`config.mk`:
```
export PLATFORM = asap7
export DESIGN_NAME = alu4_op_sequencer
export DESIGN_NICKNAME = d
export VERILOG_FILES = /design/src/rtl/alu4_pkg.sv /design/src/rtl/alu4_iter_unit.sv /design/src/rtl/alu4_op_sequencer.sv
export SDC_FILE = /design/constraint.sdc
export NUM_CORES = 1
export LEC_CHECK = 0
export BUFFER_PORTS_ARGS = -buffer_cell BUFx4_ASAP7_75t_R
export CORE_UTILIZATION = 30
export CORNER = BC
export DETAILED_ROUTE_END_ITERATION = 12
export PLACE_DENSITY = 0.55
export SYNTH_ARGS = -nofsm -noshare
export SYNTH_HDL_FRONTEND = slang
export SYNTH_HIERARCHICAL = 1
export SYNTH_MINIMUM_KEEP_SIZE = 0
export SYNTH_SLANG_ARGS = --single-unit
```
`constraint.sdc`:
```
# times in ps, capacitances in fF
create_clock -name clk -period 900 [get_ports clk]
set_input_delay 180 -clock clk [delete_from_list [all_inputs] [get_ports clk]]
set_output_delay 180 -clock clk [all_outputs]
set_load 2 [all_outputs]
```
`src/rtl/alu4_pkg.sv`:
```
// Shared types, opcodes and the result-packing helper for the 4-bit ALU op sequencer.
package alu4_pkg;

    localparam int unsigned WIDTH = 4;
    localparam int unsigned RES_W = 2 * WIDTH;
    localparam int unsigned CNT_W = $clog2(WIDTH);

    localparam logic [2:0] OP_ADD = 3'b000;
    localparam logic [2:0] OP_SUB = 3'b001;
    localparam logic [2:0] OP_AND = 3'b010;
    localparam logic [2:0] OP_OR  = 3'b011;
    localparam logic [2:0] OP_XOR = 3'b100;
    localparam logic [2:0] OP_MUL = 3'b101;
    localparam logic [2:0] OP_DIV = 3'b110;
    localparam logic [2:0] OP_RSV = 3'b111;

    typedef enum logic [1:0] {
        IDLE = 2'd0,
        EXEC = 2'd1,
        DONE = 2'd2
    } state_t;

    typedef struct packed {
        logic [2:0]       op;
        logic [WIDTH-1:0] a;
        logic [WIDTH-1:0] b;
    } alu_req_t;

    typedef struct packed {
        logic [RES_W-1:0] result;
        logic             carry;
        logic             zero;
        logic             err;
    } alu_res_t;

    // Bundles a result with its flags; zero always tracks the packed result.
    function automatic alu_res_t pack_res(input logic [RES_W-1:0] result,
                                          input logic carry, input logic err);
        alu_res_t r;
        r.result = result;
        r.carry  = carry;
        r.zero   = (result == '0);
        r.err    = err;
        return r;
    endfunction

endpackage

```
`src/rtl/alu4_iter_unit.sv`:
```
// Iterative MUL/DIV core: shift-add multiply or restoring divide, one step per enabled cycle.
module alu4_iter_unit
    import alu4_pkg::*;
(
    input  logic             clk,
    input  logic             rst_n,
    input  logic             ena,
    input  logic             start,
    input  logic [WIDTH-1:0] a,
    input  logic [WIDTH-1:0] b,
    input  logic             is_div,
    output logic             done,
    output logic [RES_W-1:0] result
);

    logic             running;
    logic [CNT_W-1:0] cnt;
    logic [WIDTH-1:0] rem;
    logic [WIDTH-1:0] quot;

    logic [CNT_W-1:0] bit_idx;
    logic [WIDTH:0]   trial;
    logic             ge;
    logic [WIDTH-1:0] rem_n;
    logic [WIDTH-1:0] quot_n;
    logic [RES_W-1:0] addend;
    logic             last;

    // One restoring-division step (MSB of A first) and one partial product per cycle.
    always_comb begin
        bit_idx = CNT_W'(WIDTH - 1) - cnt;
        trial   = {rem, a[bit_idx]};
        ge      = (trial >= {1'b0, b});
        rem_n   = ge ? WIDTH'(trial - {1'b0, b}) : trial[WIDTH-1:0];
        quot_n  = {quot[WIDTH-2:0], ge};
        addend  = b[cnt] ? (RES_W'(a) << cnt) : '0;
        last    = (cnt == CNT_W'(WIDTH - 1));
    end

    always_ff @(posedge clk or negedge rst_n) begin
        if (!rst_n) begin
            running <= 1'b0;
            cnt     <= '0;
            done    <= 1'b0;
            rem     <= '0;
            quot    <= '0;
            result  <= '0;
        end else if (ena) begin
            if (start) begin
                running <= 1'b1;
                cnt     <= '0;
                done    <= 1'b0;
                rem     <= '0;
                quot    <= '0;
                result  <= '0;
            end else if (running) begin
                cnt <= cnt + CNT_W'(1);
                if (is_div) begin
                    rem  <= rem_n;
                    quot <= quot_n;
                    if (last) begin
                        result <= {rem_n, quot_n};
                    end
                end else begin
                    result <= result + addend;
                end
                if (last) begin
                    running <= 1'b0;
                    done    <= 1'b1;
                end
            end
        end
    end

endmodule

```
`src/rtl/alu4_op_sequencer.sv`:
```
// Valid/ready ALU op sequencer: single-cycle logic/arith ops, iterative MUL/DIV, held result.
module alu4_op_sequencer
    import alu4_pkg::*;
(
    input  logic             clk,
    input  logic             rst_n,
    input  logic             ena,
    input  logic             in_valid,
    output logic             in_ready,
    input  logic [2:0]       in_op,
    input  logic [WIDTH-1:0] in_a,
    input  logic [WIDTH-1:0] in_b,
    output logic             out_valid,
    input  logic             out_ready,
    output logic [RES_W-1:0] out_result,
    output logic             out_carry,
    output logic             out_zero,
    output logic             out_err,
    output logic             busy
);

    state_t   state, state_n;
    alu_req_t req_q, req_n;
    alu_res_t res_q, res_n;
    logic     use_iter_q, use_iter_n;
    logic     setup_q, setup_n;
    logic     out_valid_n;
    logic     iter_start_c;
    logic     iter_done;
    logic [RES_W-1:0] iter_result;

    logic [WIDTH:0] sum;
    logic [WIDTH:0] diff;
    alu_res_t       single_res;

    alu4_iter_unit u_iter (
        .clk    (clk),
        .rst_n  (rst_n),
        .ena    (ena),
        .start  (iter_start_c),
        .a      (req_q.a),
        .b      (req_q.b),
        .is_div (req_q.op == OP_DIV),
        .done   (iter_done),
        .result (iter_result)
    );

    // Single-cycle results; DIV only lands here when B is zero.
    always_comb begin
        sum        = {1'b0, req_q.a} + {1'b0, req_q.b};
        diff       = {1'b0, req_q.a} - {1'b0, req_q.b};
        single_res = pack_res('0, 1'b0, 1'b1);
        case (req_q.op)
            OP_ADD:  single_res = pack_res(RES_W'(sum[WIDTH-1:0]), sum[WIDTH], 1'b0);
            OP_SUB:  single_res = pack_res(RES_W'(diff[WIDTH-1:0]), diff[WIDTH], 1'b0);
            OP_AND:  single_res = pack_res(RES_W'(req_q.a & req_q.b), 1'b0, 1'b0);
            OP_OR:   single_res = pack_res(RES_W'(req_q.a | req_q.b), 1'b0, 1'b0);
            OP_XOR:  single_res = pack_res(RES_W'(req_q.a ^ req_q.b), 1'b0, 1'b0);
            OP_DIV:  single_res = pack_res({req_q.a, {WIDTH{1'b1}}}, 1'b0, 1'b1);
            default: single_res = pack_res('0, 1'b0, 1'b1);
        endcase
    end

    // Next-state logic; with ena low every default holds, freezing the whole block.
    always_comb begin
        state_n      = state;
        req_n        = req_q;
        res_n        = res_q;
        use_iter_n   = use_iter_q;
        setup_n      = setup_q;
        out_valid_n  = out_valid;
        iter_start_c = 1'b0;
        if (ena) begin
            case (state)
                IDLE: begin
                    if (in_valid) begin
                        state_n    = EXEC;
                        req_n      = '{op: in_op, a: in_a, b: in_b};
                        use_iter_n = (in_op == OP_MUL) || ((in_op == OP_DIV) && (in_b != '0));
                        setup_n    = 1'b1;
                    end
                end
                EXEC: begin
                    // First EXEC cycle arms the iterative core; completion is seen one cycle later.
                    if (setup_q) begin
                        setup_n      = 1'b0;
                        iter_start_c = use_iter_q;
                    end else if (!use_iter_q || iter_done) begin
                        state_n     = DONE;
                        out_valid_n = 1'b1;
                        res_n       = use_iter_q ? pack_res(iter_result, 1'b0, 1'b0) : single_res;
                    end
                end
                DONE: begin
                    if (out_ready) begin
                        state_n     = IDLE;
                        out_valid_n = 1'b0;
                    end
                end
                default: state_n = IDLE;
            endcase
        end
    end

    always_ff @(posedge clk or negedge rst_n) begin
        if (!rst_n) begin
            state      <= IDLE;
            req_q      <= '0;
            res_q      <= '0;
            use_iter_q <= 1'b0;
            setup_q    <= 1'b0;
            out_valid  <= 1'b0;
            in_ready   <= 1'b1;
            busy       <= 1'b0;
        end else begin
            state      <= state_n;
            req_q      <= req_n;
            res_q      <= res_n;
            use_iter_q <= use_iter_n;
            setup_q    <= setup_n;
            out_valid  <= out_valid_n;
            in_ready   <= (state_n == IDLE);
            busy       <= (state_n != IDLE);
        end
    end

    assign out_result = res_q.result;
    assign out_carry  = res_q.carry;
    assign out_zero   = res_q.zero;
    assign out_err    = res_q.err;

endmodule
```
`asap7_excerpts/config.mk`:
```
# From asap7/config.mk (excerpt)
# A value set with ?= is a default, which the design's own settings replace.
export DONT_USE_CELLS          = *x1p*_ASAP7* *xp*_ASAP7*
export DONT_USE_CELLS          += SDF* ICG*
export IO_PLACER_H             ?= M4
export IO_PLACER_V             ?= M5
export MIN_ROUTING_LAYER       ?= M2
export MIN_CLK_ROUTING_LAYER   ?= M4
export MAX_ROUTING_LAYER       ?= M7
```
`asap7_excerpts/tech.lef`:
```
# From asap7/lef/asap7_tech_1x_201209.lef (excerpt)
LAYER M2
  TYPE ROUTING ;
  DIRECTION HORIZONTAL ;
  WIDTH 0.018 ;
  PITCH 0.045 0.036 ;
END M2
LAYER M3
  TYPE ROUTING ;
  DIRECTION VERTICAL ;
  PITCH 0.036 ;
  WIDTH 0.018 ;
END M3
LAYER M4
  TYPE ROUTING ;
  DIRECTION HORIZONTAL ;
  PITCH 0.048 ;
  WIDTH 0.024 ;
END M4
LAYER M5
  TYPE ROUTING ;
  DIRECTION VERTICAL ;
  PITCH 0.048 ;
  WIDTH 0.024 ;
END M5
LAYER M6
  TYPE ROUTING ;
  DIRECTION HORIZONTAL ;
  PITCH 0.064 ;
  WIDTH 0.032 ;
END M6
LAYER M7
  TYPE ROUTING ;
  DIRECTION VERTICAL ;
  PITCH 0.064 ;
  WIDTH 0.032 ;
  TYPE ROUTING ;
  DIRECTION VERTICAL ;
END M7
# From asap7/lef/asap7sc7p5t_28_R_1x_220121a.lef (excerpt)
SITE asap7sc7p5t
  CLASS CORE ;
  SIZE 0.054 BY 0.270 ;
END asap7sc7p5t
```
`asap7_excerpts/setRC.tcl`:
```
# From asap7/setRC.tcl (excerpt)
# Resistance in kohm and capacitance in fF, per um of wire. Final timing uses extracted values instead.
set_layer_rc -layer M2 -resistance 4.62311E-02 -capacitance 1.84542E-01
set_layer_rc -layer M3 -resistance 3.63251E-02 -capacitance 1.53955E-01
set_layer_rc -layer M4 -resistance 2.03083E-02 -capacitance 1.89434E-01
set_layer_rc -layer M5 -resistance 1.93005E-02 -capacitance 1.71593E-01
set_layer_rc -layer M6 -resistance 1.18619E-02 -capacitance 1.76146E-01
set_layer_rc -layer M7 -resistance 1.25311E-02 -capacitance 1.47030E-01
set_wire_rc -signal -resistance 3.23151E-02 -capacitance 1.73323E-01
set_wire_rc -clock -resistance 5.13971E-02 -capacitance 1.44549E-01
```
`asap7_excerpts/cells.lib`:
```
/* Excerpt of the cell library that the flow read, with its values unchanged. It holds, for a
   selection of cell families, the type with the most total area after synthesis of run 1. It also
   covers part of the worst setup path after layout of run 1. Some of that path's arcs have their
   delay table, in full. Where several tables fit an arc's edges, the slowest sets its delay; tables
   that set no delay on this path are left out. All files have the units and conditions of the
   first. Other cells, attributes and tables are omitted. */
/* asap7/lib/NLDM/asap7sc7p5t_AO_RVT_FF_nldm_211120.lib.gz */
library (asap7sc7p5t_AO_RVT_FF_nldm_211120) {
  delay_model : table_lookup;
  capacitive_load_unit (1,ff);
  leakage_power_unit : "1pW";
  time_unit : "1ps";
  voltage_unit : "1V";
  nom_temperature : 0;
  nom_voltage : 0.77;
  operating_conditions (PVT_0P77V_0C) {
    process : 1;
    temperature : 0;
    voltage : 0.77;
  }
  lu_table_template (delay_template_7x7_x1) {
    variable_1 : input_net_transition;
    variable_2 : total_output_net_capacitance;
  }
  cell (AO21x1_ASAP7_75t_R) {
    area : 0.08748;
    leakage_power () {
      value : 82.0151;
    }
    pin (Y) {
      direction : output;
      function : "(A1 * A2) + (B)";
      timing () {
        related_pin : "B";
        timing_sense : positive_unate;
        timing_type : combinational;
        when : "(!A1 * A2)";
        cell_fall (delay_template_7x7_x1) {
          index_1 ("5, 10, 20, 40, 80, 160, 320");
          index_2 ("0.72, 1.44, 2.88, 5.76, 11.52, 23.04, 46.08");
          values ( \
            "14.9859, 17.1689, 20.9613, 27.8794, 41.2786, 67.9014, 121.083", \
            "16.1007, 18.2854, 22.0666, 28.9953, 42.4014, 69.0261, 122.209", \
            "18.1893, 20.3957, 24.1997, 31.1317, 44.5267, 71.1549, 124.335", \
            "21.4145, 23.7052, 27.5874, 34.5734, 48.0512, 74.688, 127.859", \
            "26.231, 28.6314, 32.6428, 39.769, 53.2913, 80.0352, 133.199", \
            "33.7709, 36.3984, 40.5847, 47.8101, 61.3779, 88.0961, 141.433", \
            "45.2899, 48.1824, 52.787, 60.49, 74.245, 101.124, 154.347" \
          );
        }
      }
    }
    pin (A1) {
      direction : input;
      capacitance : 0.620008;
    }
    pin (A2) {
      direction : input;
      capacitance : 0.634173;
    }
    pin (B) {
      direction : input;
      capacitance : 0.634463;
    }
  }
}
/* asap7/lib/NLDM/asap7sc7p5t_INVBUF_RVT_FF_nldm_220122.lib.gz */
library (asap7sc7p5t_INVBUF_RVT_FF_nldm_211120) {
  lu_table_template (delay_template_7x7_x1) {
    variable_1 : input_net_transition;
    variable_2 : total_output_net_capacitance;
  }
  cell (INVx1_ASAP7_75t_R) {
    area : 0.04374;
    leakage_power () {
      value : 32.6162;
    }
    pin (Y) {
      direction : output;
      function : "!A";
      timing () {
        related_pin : "A";
        timing_sense : negative_unate;
        timing_type : combinational;
        cell_fall (delay_template_7x7_x1) {
          index_1 ("5, 10, 20, 40, 80, 160, 320");
          index_2 ("0.72, 1.44, 2.88, 5.76, 11.52, 23.04, 46.08");
          values ( \
            "4.69356, 6.37879, 9.72935, 16.3992, 29.7051, 56.2699, 109.458", \
            "5.91043, 7.93671, 11.3697, 17.9746, 31.2557, 57.8164, 110.967", \
            "7.4414, 10.1602, 14.3589, 21.2492, 34.4354, 61.0358, 114.182", \
            "9.35102, 13.0167, 18.6943, 27.2499, 40.9069, 67.4718, 120.526", \
            "11.6061, 16.525, 24.021, 35.6269, 53.035, 80.1167, 133.667", \
            "14.0438, 20.6049, 30.6629, 45.8437, 69.4384, 104.651, 159.314", \
            "15.9662, 24.7547, 38.2493, 58.9832, 90.5531, 137.12, 207.424" \
          );
        }
      }
    }
    pin (A) {
      direction : input;
      capacitance : 0.683716;
    }
  }
}
/* asap7/lib/NLDM/asap7sc7p5t_OA_RVT_FF_nldm_211120.lib.gz */
library (asap7sc7p5t_OA_RVT_FF_nldm_211120) {
  cell (OA21x2_ASAP7_75t_R) {
    area : 0.10206;
    leakage_power () {
      value : 118.393;
    }
    pin (Y) {
      direction : output;
      function : "(A1 * B) + (A2 * B)";
    }
    pin (A1) {
      direction : input;
      capacitance : 0.618357;
    }
    pin (A2) {
      direction : input;
      capacitance : 0.64849;
    }
    pin (B) {
      direction : input;
      capacitance : 0.636321;
    }
  }
}
/* asap7/lib/NLDM/asap7sc7p5t_SIMPLE_RVT_FF_nldm_211120.lib.gz */
library (asap7sc7p5t_SIMPLE_RVT_FF_nldm_250407) {
  cell (AND2x2_ASAP7_75t_R) {
    area : 0.08748;
    cell_leakage_power : 91.3895;
    leakage_power () {
      value : 91.3895;
    }
    pin (Y) {
      direction : output;
      function : "(A * B)";
    }
    pin (A) {
      direction : input;
      capacitance : 0.565527;
    }
    pin (B) {
      direction : input;
      capacitance : 0.577011;
    }
  }
}
/* asap7/lib/NLDM/asap7sc7p5t_SEQ_RVT_FF_nldm_220123.lib */
library (asap7sc7p5t_SEQ_RVT_FF_nldm_220123) {
  cell (DFFASRHQNx1_ASAP7_75t_R) {
    area : 0.37908;
    leakage_power () {
      value : 190.671;
    }
    pin (QN) {
      direction : output;
      function : "IQN";
    }
    pin (CLK) {
      direction : input;
      capacitance : 0.503152;
    }
    pin (D) {
      direction : input;
      capacitance : 0.623429;
    }
    pin (RESETN) {
      direction : input;
      capacitance : 0.802909;
    }
    pin (SETN) {
      direction : input;
      capacitance : 1.16446;
    }
    ff (IQN,IQNN) {
      clear : "!SETN";
      clocked_on : "CLK";
      next_state : "!D";
      preset : "!RESETN";
    }
  }
}
```
[The excerpt's cells in the synthesized netlist of run 1]
Instances and area
  DFFASRHQNx1: count 48, total area 18.196 sq um
  AO21x1: count 44, total area 3.849 sq um
  INVx1: count 62, total area 2.712 sq um
  AND2x2: count 28, total area 2.449 sq um
  OA21x2: count 24, total area 2.449 sq um
  types not in the excerpt (37): count 277, total area 32.105 sq um
  total: count 483, total area 61.761 sq um

[Worst setup path after layout of run 1, arc by arc]
Loads are pin plus wire capacitance. Wire resistance can move a delay away from a plain table lookup.
Launch
  kind: in2reg
  input arrival: 180.0 ps
Arcs
  BUFx4: arc A->Y, edge in and out rise->rise, input wire delay 0.0 ps, input slew 0.1 ps, fanout 13, output load 11.64 fF, arc delay 22.4 ps, arrival at the output 202.5 ps
  NAND2x1: arc A->Y, edge in and out rise->fall, input wire delay 1.3 ps, input slew 24.5 ps, fanout 5, output load 5.11 fF, arc delay 18.1 ps, arrival at the output 221.9 ps
  OR4x1: arc D->Y, edge in and out fall->fall, input wire delay 0.5 ps, input slew 32.3 ps, fanout 1, output load 0.73 fF, arc delay 29.3 ps, arrival at the output 251.7 ps
  INVx1: arc A->Y, edge in and out fall->rise, input wire delay 0.1 ps, input slew 11.0 ps, fanout 11, output load 8.84 fF, arc delay 28.0 ps, arrival at the output 279.8 ps
  INVx1: arc A->Y, edge in and out rise->fall, input wire delay 1.5 ps, input slew 56.8 ps, fanout 3, output load 2.56 fF, arc delay 19.4 ps, arrival at the output 300.7 ps
  AND3x1: arc A->Y, edge in and out fall->fall, input wire delay 0.2 ps, input slew 25.2 ps, fanout 5, output load 3.41 fF, arc delay 21.8 ps, arrival at the output 322.6 ps
  OA211x2: arc C->Y, edge in and out fall->fall, input wire delay 0.3 ps, input slew 20.0 ps, fanout 2, output load 1.38 fF, arc delay 31.8 ps, arrival at the output 354.8 ps
  OA211x2: arc B->Y, edge in and out fall->fall, input wire delay 0.1 ps, input slew 12.0 ps, fanout 1, output load 0.89 fF, arc delay 26.7 ps, arrival at the output 381.6 ps
  AO21x1: arc B->Y, edge in and out fall->fall, input wire delay 0.1 ps, input slew 9.7 ps, fanout 1, output load 0.71 fF, arc delay 16.0 ps, arrival at the output 397.6 ps
  OR4x1: arc B->Y, edge in and out fall->fall, input wire delay 0.1 ps, input slew 7.2 ps, fanout 1, output load 0.65 fF, arc delay 23.9 ps, arrival at the output 421.6 ps
At the end point
  data arrival time: 421.6 ps
  required time: 940.0 ps
  path slack: 518.4 ps

==> metrics.yaml, run 1 <==
antenna_cells: 0
worstPathCellList: "BUFx4, NAND2x1, OR4x1, INVx1, INVx1, AND3x1, OA211x2, OA211x2, AO21x1, OR4x1"
clk_latency_ps: 46
place_hpwl_mm: 1.03
timing.max_cap.violations: 0
cts_hold_buf: 0
clk_transition_reported_paths_ps: 20
detail-route-antenna-nets: 0
portBuffers: 29
dr.pass1.iters: 4
maxSlewViolCount: 0
cp_max_fo: 13
worstPathArrival_ps: 422
synth_area_um2: 61.8
cts_sinks: 48
grt_max_degree: 49
seqCellArea_um2: 18.2
cp-end-kind: "flop"
multiInputGateArea_um2: 37.5
rsz0062_at_grt: "false"
clock_skew_ps: 3.77
ys_types: 42
fin_nets: 553
rr_endpoint: "u_iter/result[6]"
pre_cts_ws_ps: 475
max_stage_delay_ps: 32
hold_path_depth: 1
synth_common_cells: "INVx1 (62), DFFASRHQNx1 (48), AO21x1 (44)"
layout-drive-gt1-share: 0.305
peakVddDrop_mv: 1.87
hp-class: "reg -> reg"
yosys.area.top_type_share: 0.295
synthCells: 483
startpoint_type: "primary input"
htree_num_levels: 2
via_per_inst: 7.15
place_congestion: 0.566
r2r_start: "req_q[5]"
grt_pass1_wl_mm: 2.17
die_y_um: 16.3
die_x_um: 16.3
io_pins: 30
setup_violations: 0
syn2layout_area_growth_pct: 9.80
drt-initial-drc-count: 130
worst-slew-pin-transition_ps: 105
status: "completed"
overflow: 0
synthFlopType: "DFFASRHQNx1"
vias: 4569
ys_ff_latch: 48
post-route-period-util: 0.424
worst_slack_ps: 518
yosysMostFrequentCell: "INVx1"
path_class: "in -> reg"
reg2regPathDepth: 10
ctsResizeCount: 0
start_util: 0.307
yosys_warnings: 33
cts_tree: "done"
fp-row-count: 52
cts_setup_buffers: 0
synth_area_leaders: "DFFASRHQNx1 (29%), AO21x1 (6.2%), INVx1 (4.4%), AND2x2 (4.0%), OA21x2 (4.0%)"
track_usage: 0.0631
fin_util: 0.338
rrSetupSlack_ps: 564
fillers: 968
coreArea_um2: 201
period_minus_slack_ps: 382
wl_per_cell_um: 2.11
synth-seq-area-share: 0.295
cts_buffer_depth: 2
hold_viol: 0
power_mw: 0.758
cts_buffers: 5
grt_pass1_vias: 4273
cts_root_buffer: "BUFx4"
cellLeakagePower_nw: 36.3
hold_end: "u_iter/quot[1]"
hp-start: "u_iter/quot[0]"
power.density_mw_per_mm2: 11200
synth_top_area_cell: "DFFASRHQNx1"
synth_async_sr_flop_share: 1.00
die-area_um2: 267
fmax_mhz: 2620
drc_errors: 0
syn_avg_cell_area_um2: 0.128
tns_ps: 0
postRouteWirelength_mm: 1.35
max_slew_margin: 0.672
cp_data_required_time_ps: 940
slowest_stage: "OA211x2"
## worst max path at each step
stage               start          endpoint  slack, ps
global placement      ena  u_iter/result[5]        478
finish                ena  u_iter/result[5]        518
floorplan             ena  u_iter/result[6]        532
global route          ena  u_iter/result[5]        515
detailed placement    ena  u_iter/result[5]        475
CTS                   ena  u_iter/result[5]        522
## worst max-delay path: cells and delay by family
kind                   cells  cell delay, ps
AND/OR/NAND/NOR            4              93
AO/OA/AOI/OAI              3              74
buffers and inverters      3              70
## registers in the layout, summed over array words and instances (netlist names), 2 cells and up
name / cells
state: 2
req_q: 11
out_result: 8
u_iter/quot: 3
u_iter/result: 8
u_iter/rem: 4
u_iter/cnt: 2
## layout by cell type (no fill, tap or decap), types with 2 or more instances in the layout
cell / count
OR2x2: 9
XOR2x2: 3
AOI211x1: 8
BUFx4: 34
NAND2x1: 25
OAI22x1: 7
AOI22x1: 5
AND4x1: 9
AO221x1: 9
INVx2: 6
FAx1: 3
AO21x1: 44
NOR3x1: 3
TIEHIx1: 48
NOR2x1: 22
OR4x1: 13
INVx4: 2
AND3x1: 22
AO211x2: 9
AND2x2: 28
OAI21x1: 7
AO31x2: 5
AOI21x1: 9
INVx1: 62
MAJx2: 9
DFFASRHQNx1: 48
OA21x2: 24
AO22x1: 2
OR3x1: 18
AO32x1: 4
XNOR2x2: 14
OA211x2: 15
## layout make-up
cell class | instances | area share
Multi-Input combinational cell | 333 | 0.553
Sequential cell | 48 | 0.268
Inverter | 69 | 0.0464
Tap cell | 104 | 0.0447
Timing Repair Buffer | 29 | 0.0436
Tie cell | 48 | 0.0310
Clock buffer | 7 | 0.0112
Clock inverter | 1 | 0.00129
## power breakdown
| group | internal [mW] | switching [mW] |
|---|---|---|
| combinational | 0.253 | 0.256 |
| sequential | 0.132 | 0.0700 |
| clock | 0.0205 | 0.0270 |
| total | 0.405 | 0.353 |
## layer usage
metal	vias to the layer above	GRT usage	wire length, um
M1	1728	-	-
M3	251	0.126	665
M7	-	0	0
M2	2567	0.152	557
M5	0	0.0156	31
M6	0	0	0
M4	23	0.0128	97
## cells by family (layout without fill, tap and decap cells)
family,after synthesis,after routing,synth area share
other,2,48,0.00142
XOR/XNOR,18,18,0.0470
AND/OR/NAND/NOR,152,152,0.226
adder cells (fa/ha/maj),12,12,0.0290
flip-flops,48,48,0.295
AO/OA/AOI/OAI,151,151,0.306
buffers and inverters,100,106,0.0963
## per-stage QoR
stage / hold slack (ps) / instance area [um2] / cells
after floorplan: 37.3 / 63.8 / 529
after global placement: 38.5 / 67.0 / 631
after detailed placement: 38.7 / 67.0 / 631
after CTS: 37.6 / 67.8 / 639
after global routing: 38.9 / 67.8 / 639
final: 37.5 / 67.8 / 639
No activity file was read; power rests on OpenSTA's default activity.
==> inputs of run 2 (changes only) <==
- ABC_AREA: default -> 1
- PLACE_DENSITY: 0.55 -> 0.57
- clock period: 900 -> 347 ps (I/O delays scaled with it)
==> run 2 against run 1 <==
Net effect: final cell count up 5.5%; non-clock buffer count up 7; combinational power rose to 2.8 times the previous value; largest cell class unchanged; synthesized area down 0.59%; critical path depth up 1.
==> metrics.yaml, run 2 <==
status: "completed"
cts_buffer_depth: 2  # unchanged
path_buf_inv: 3  # unchanged
clk_latency_ps: 45  # about the same
power.density_mw_per_mm2: 28000  # +150%
io_pins: 30  # unchanged
worst-slew-pin-transition_ps: 103  # -1.76 ps
peakVddDrop_mv: 4.70  # +150%
r2r_start: "req_q[2]"
antenna_cells: 0  # unchanged
ys_types: 43  # +2.4%
synthFlopType: "DFFASRHQNx1"
cp_max_fo: 6  # -7
grt_max_degree: 49  # unchanged
max_stage_delay_ps: 66  # +34 ps
path_class: "reg -> reg"
layout-drive-gt1-share: 0.223  # -0.0819
rr_endpoint: "u_iter/result[2]"
crit_top_cell: "INVx1"
setup_violations: 0  # unchanged
drt-initial-drc-count: 94  # -28%
clk_transition_reported_paths_ps: 22  # +2 ps
grt_pass1_vias: 3971  # -7.1%
reg2regPathDepth: 11  # +1
coreArea_um2: 200  # -0.38%
seqCellArea_um2: 18.2  # unchanged
die_x_um: 16.3  # -0.26%
start_util: 0.307  # -0.000659
vias: 4152  # -9.1%
worstPathArrival_ps: 325  # -96 ps
synth_area_um2: 61.4  # -0.59%
finish.instance_area_um2: 69.4  # +2.3%
die_y_um: 16.3  # -0.26%
cts_buffers: 5  # unchanged
hp-class: "in -> async"
fin_nets: 588  # +6.3%
cp_data_required_time_ps: 379  # -561 ps
cellLeakagePower_nw: 36.7  # +0.91%
synth-seq-area-share: 0.296  # +0.00175
final_cells: 674  # +5.5%
yosysMostFrequentCell: "INVx1"
synth_async_sr_flop_share: 1.00  # unchanged
crit_end: "u_iter/result[2]"
synthCells: 493  # +2.1%
postRouteWirelength_mm: 1.20  # -11%
cp_num_cells: 11  # +1
synth_common_cells: "INVx1 (75), NAND2x1 (61), NOR2x1 (53)"
power_mw: 1.94  # +160%
tns_ps: 0  # unchanged
cts_tree: "done"
dr.pass1.iters: 3  # -1
grt_pass1_wl_mm: 1.96  # -9.5%
slowest_stage: "DFFASRHQNx1"
period_minus_slack_ps: 293
cts_hold_buf: 0  # unchanged
wl_per_cell_um: 1.78  # -16%
fp-row-count: 52  # unchanged
drc_errors: 0  # unchanged
multiInputGateArea_um2: 37.4  # -0.43%
top_register: "req_q"
cts_sinks: 48  # unchanged
clock_skew_ps: 3.00  # -0.763 ps
layout_common_cells: "INVx1 (75), NAND2x1 (61), NOR2x1 (53)"
syn_avg_cell_area_um2: 0.125  # -2.6%
cp_top_family: "flip-flops"
largest_reg_flops: 11  # unchanged
fillers: 976  # +0.83%
detail-route-antenna-nets: 0  # unchanged
syn2layout_area_growth_pct: 13.0
hold_viol: 0  # unchanged
cts_root_buffer: "BUFx4"
maxSlewViolCount: 0  # unchanged
track_usage: 0.0574  # -0.00565
place_inst: 666  # +5.5%
overflow: 0  # unchanged
post-route-period-util: 0.844
worstPathCellList: "INVx2, INVx1, AOI21x1, NAND2x1, NAND2x2, NAND3x2, FAx1, INVx1, XOR2x2, NOR2x1, OAI22x1"
crit_start: "req_q[2]"
via_per_inst: 6.16  # -14%
fmax_mhz: 3410
die-area_um2: 266  # -0.53%
startpoint_type: "flop"
ys_ff_latch: 48  # unchanged
final_common_cell: "INVx1"
place_congestion: 0.548  # -3.2%
placed_area_um2: 68.5  # +2.3%
timing.max_cap.violations: 0  # unchanged
yosys_warnings: 33  # unchanged
yosys.area.top_type_share: 0.296  # +0.00175
rsz0062_at_grt: "false"
portBuffers: 29  # unchanged
rrSetupSlack_ps: 54  # -510 ps
cp-end-kind: "flop"
ctsResizeCount: 0  # unchanged
synth_area_leaders: "DFFASRHQNx1 (30%), OAI21x1 (8.7%), NAND2x1 (8.7%), NOR2x1 (7.6%), INVx1 (5.3%)"
place_hpwl_um: 985  # -4.0%
htree_num_levels: 2  # unchanged
max_slew_margin: 0.678  # +0.00551
cts_setup_buffers: 0  # unchanged
holdWs_ps: 33.0  # -4.52 ps
synth_top_area_cell: "DFFASRHQNx1"
[run 2: cell count changes after synthesis, moves of 14 or more]
cell,before,now
OA211x2,15,1
NOR2x1,22,53
OAI21x1,7,46
NAND2x2,0,14
NAND2x1,25,61
BUFx2,20,4
OR3x1,18,1
AND2x2,28,11
[run 2: cell families after synthesis]
logic type	Yosys count	synth area share
XOR/XNOR	16	0.0430
adder cells (fa/ha/maj)	5	0.0142
AND/OR/NAND/NOR	181	0.303
flip-flops	48	0.296
AO/OA/AOI/OAI	138	0.249
other	2	0.00142
buffers and inverters	103	0.0936
[run 2: cell type report]
cell class	instances	area share
clock buffer	6	0.0107
clock inverter	2	0.00231
inverter	90	0.0607
multi-input combinational	340	0.539
sequential	48	0.262
tap	104	0.0437
tie	48	0.0303
timing repair buffer	36	0.0515
[run 2: metal layers]
metal / wire length, um / global-route usage / share of wire
M2: 520 / 0.136 / 0.43
M3: 605 / 0.117 / 0.50
M4: 57 / 0.0133 / 0.047
M5: 20 / 0.0128 / 0.017
M6: 0 / 0 / 0
M7: 0 / 0 / 0
[run 2: how the worst min path moves through the flow]
stage | end | start | slack (ps) | cells past startpoint
floorplan | out_result[1] | out_result[1] | 37 | 1
global placement | out_result[2] | out_result[2] | 40 | 1
detailed placement | out_result[1] | out_result[1] | 40 | 1
CTS | req_q[8] | rst_n | 37 | 1
global route | req_q[8] | rst_n | 36 | 1
finish | req_q[9] | rst_n | 33 | 1
[run 2: per-stage QoR]
step	utilization	setup WS (ps)
finish	0.347	54.0
global route	0.347	38.7
CTS	0.347	53.5
detailed placement	0.342	52.2
global placement	0.342	54.6
floorplan	-	66.3
[run 2: where the power goes]
part | internal, mW | leakage [nW] | switching, mW
clock | 0.0576 | 0.723 | 0.0739
combinational | 0.545 | 30.6 | 0.852
sequential | 0.307 | 5.31 | 0.104
total | 0.910 | 36.7 | 1.03
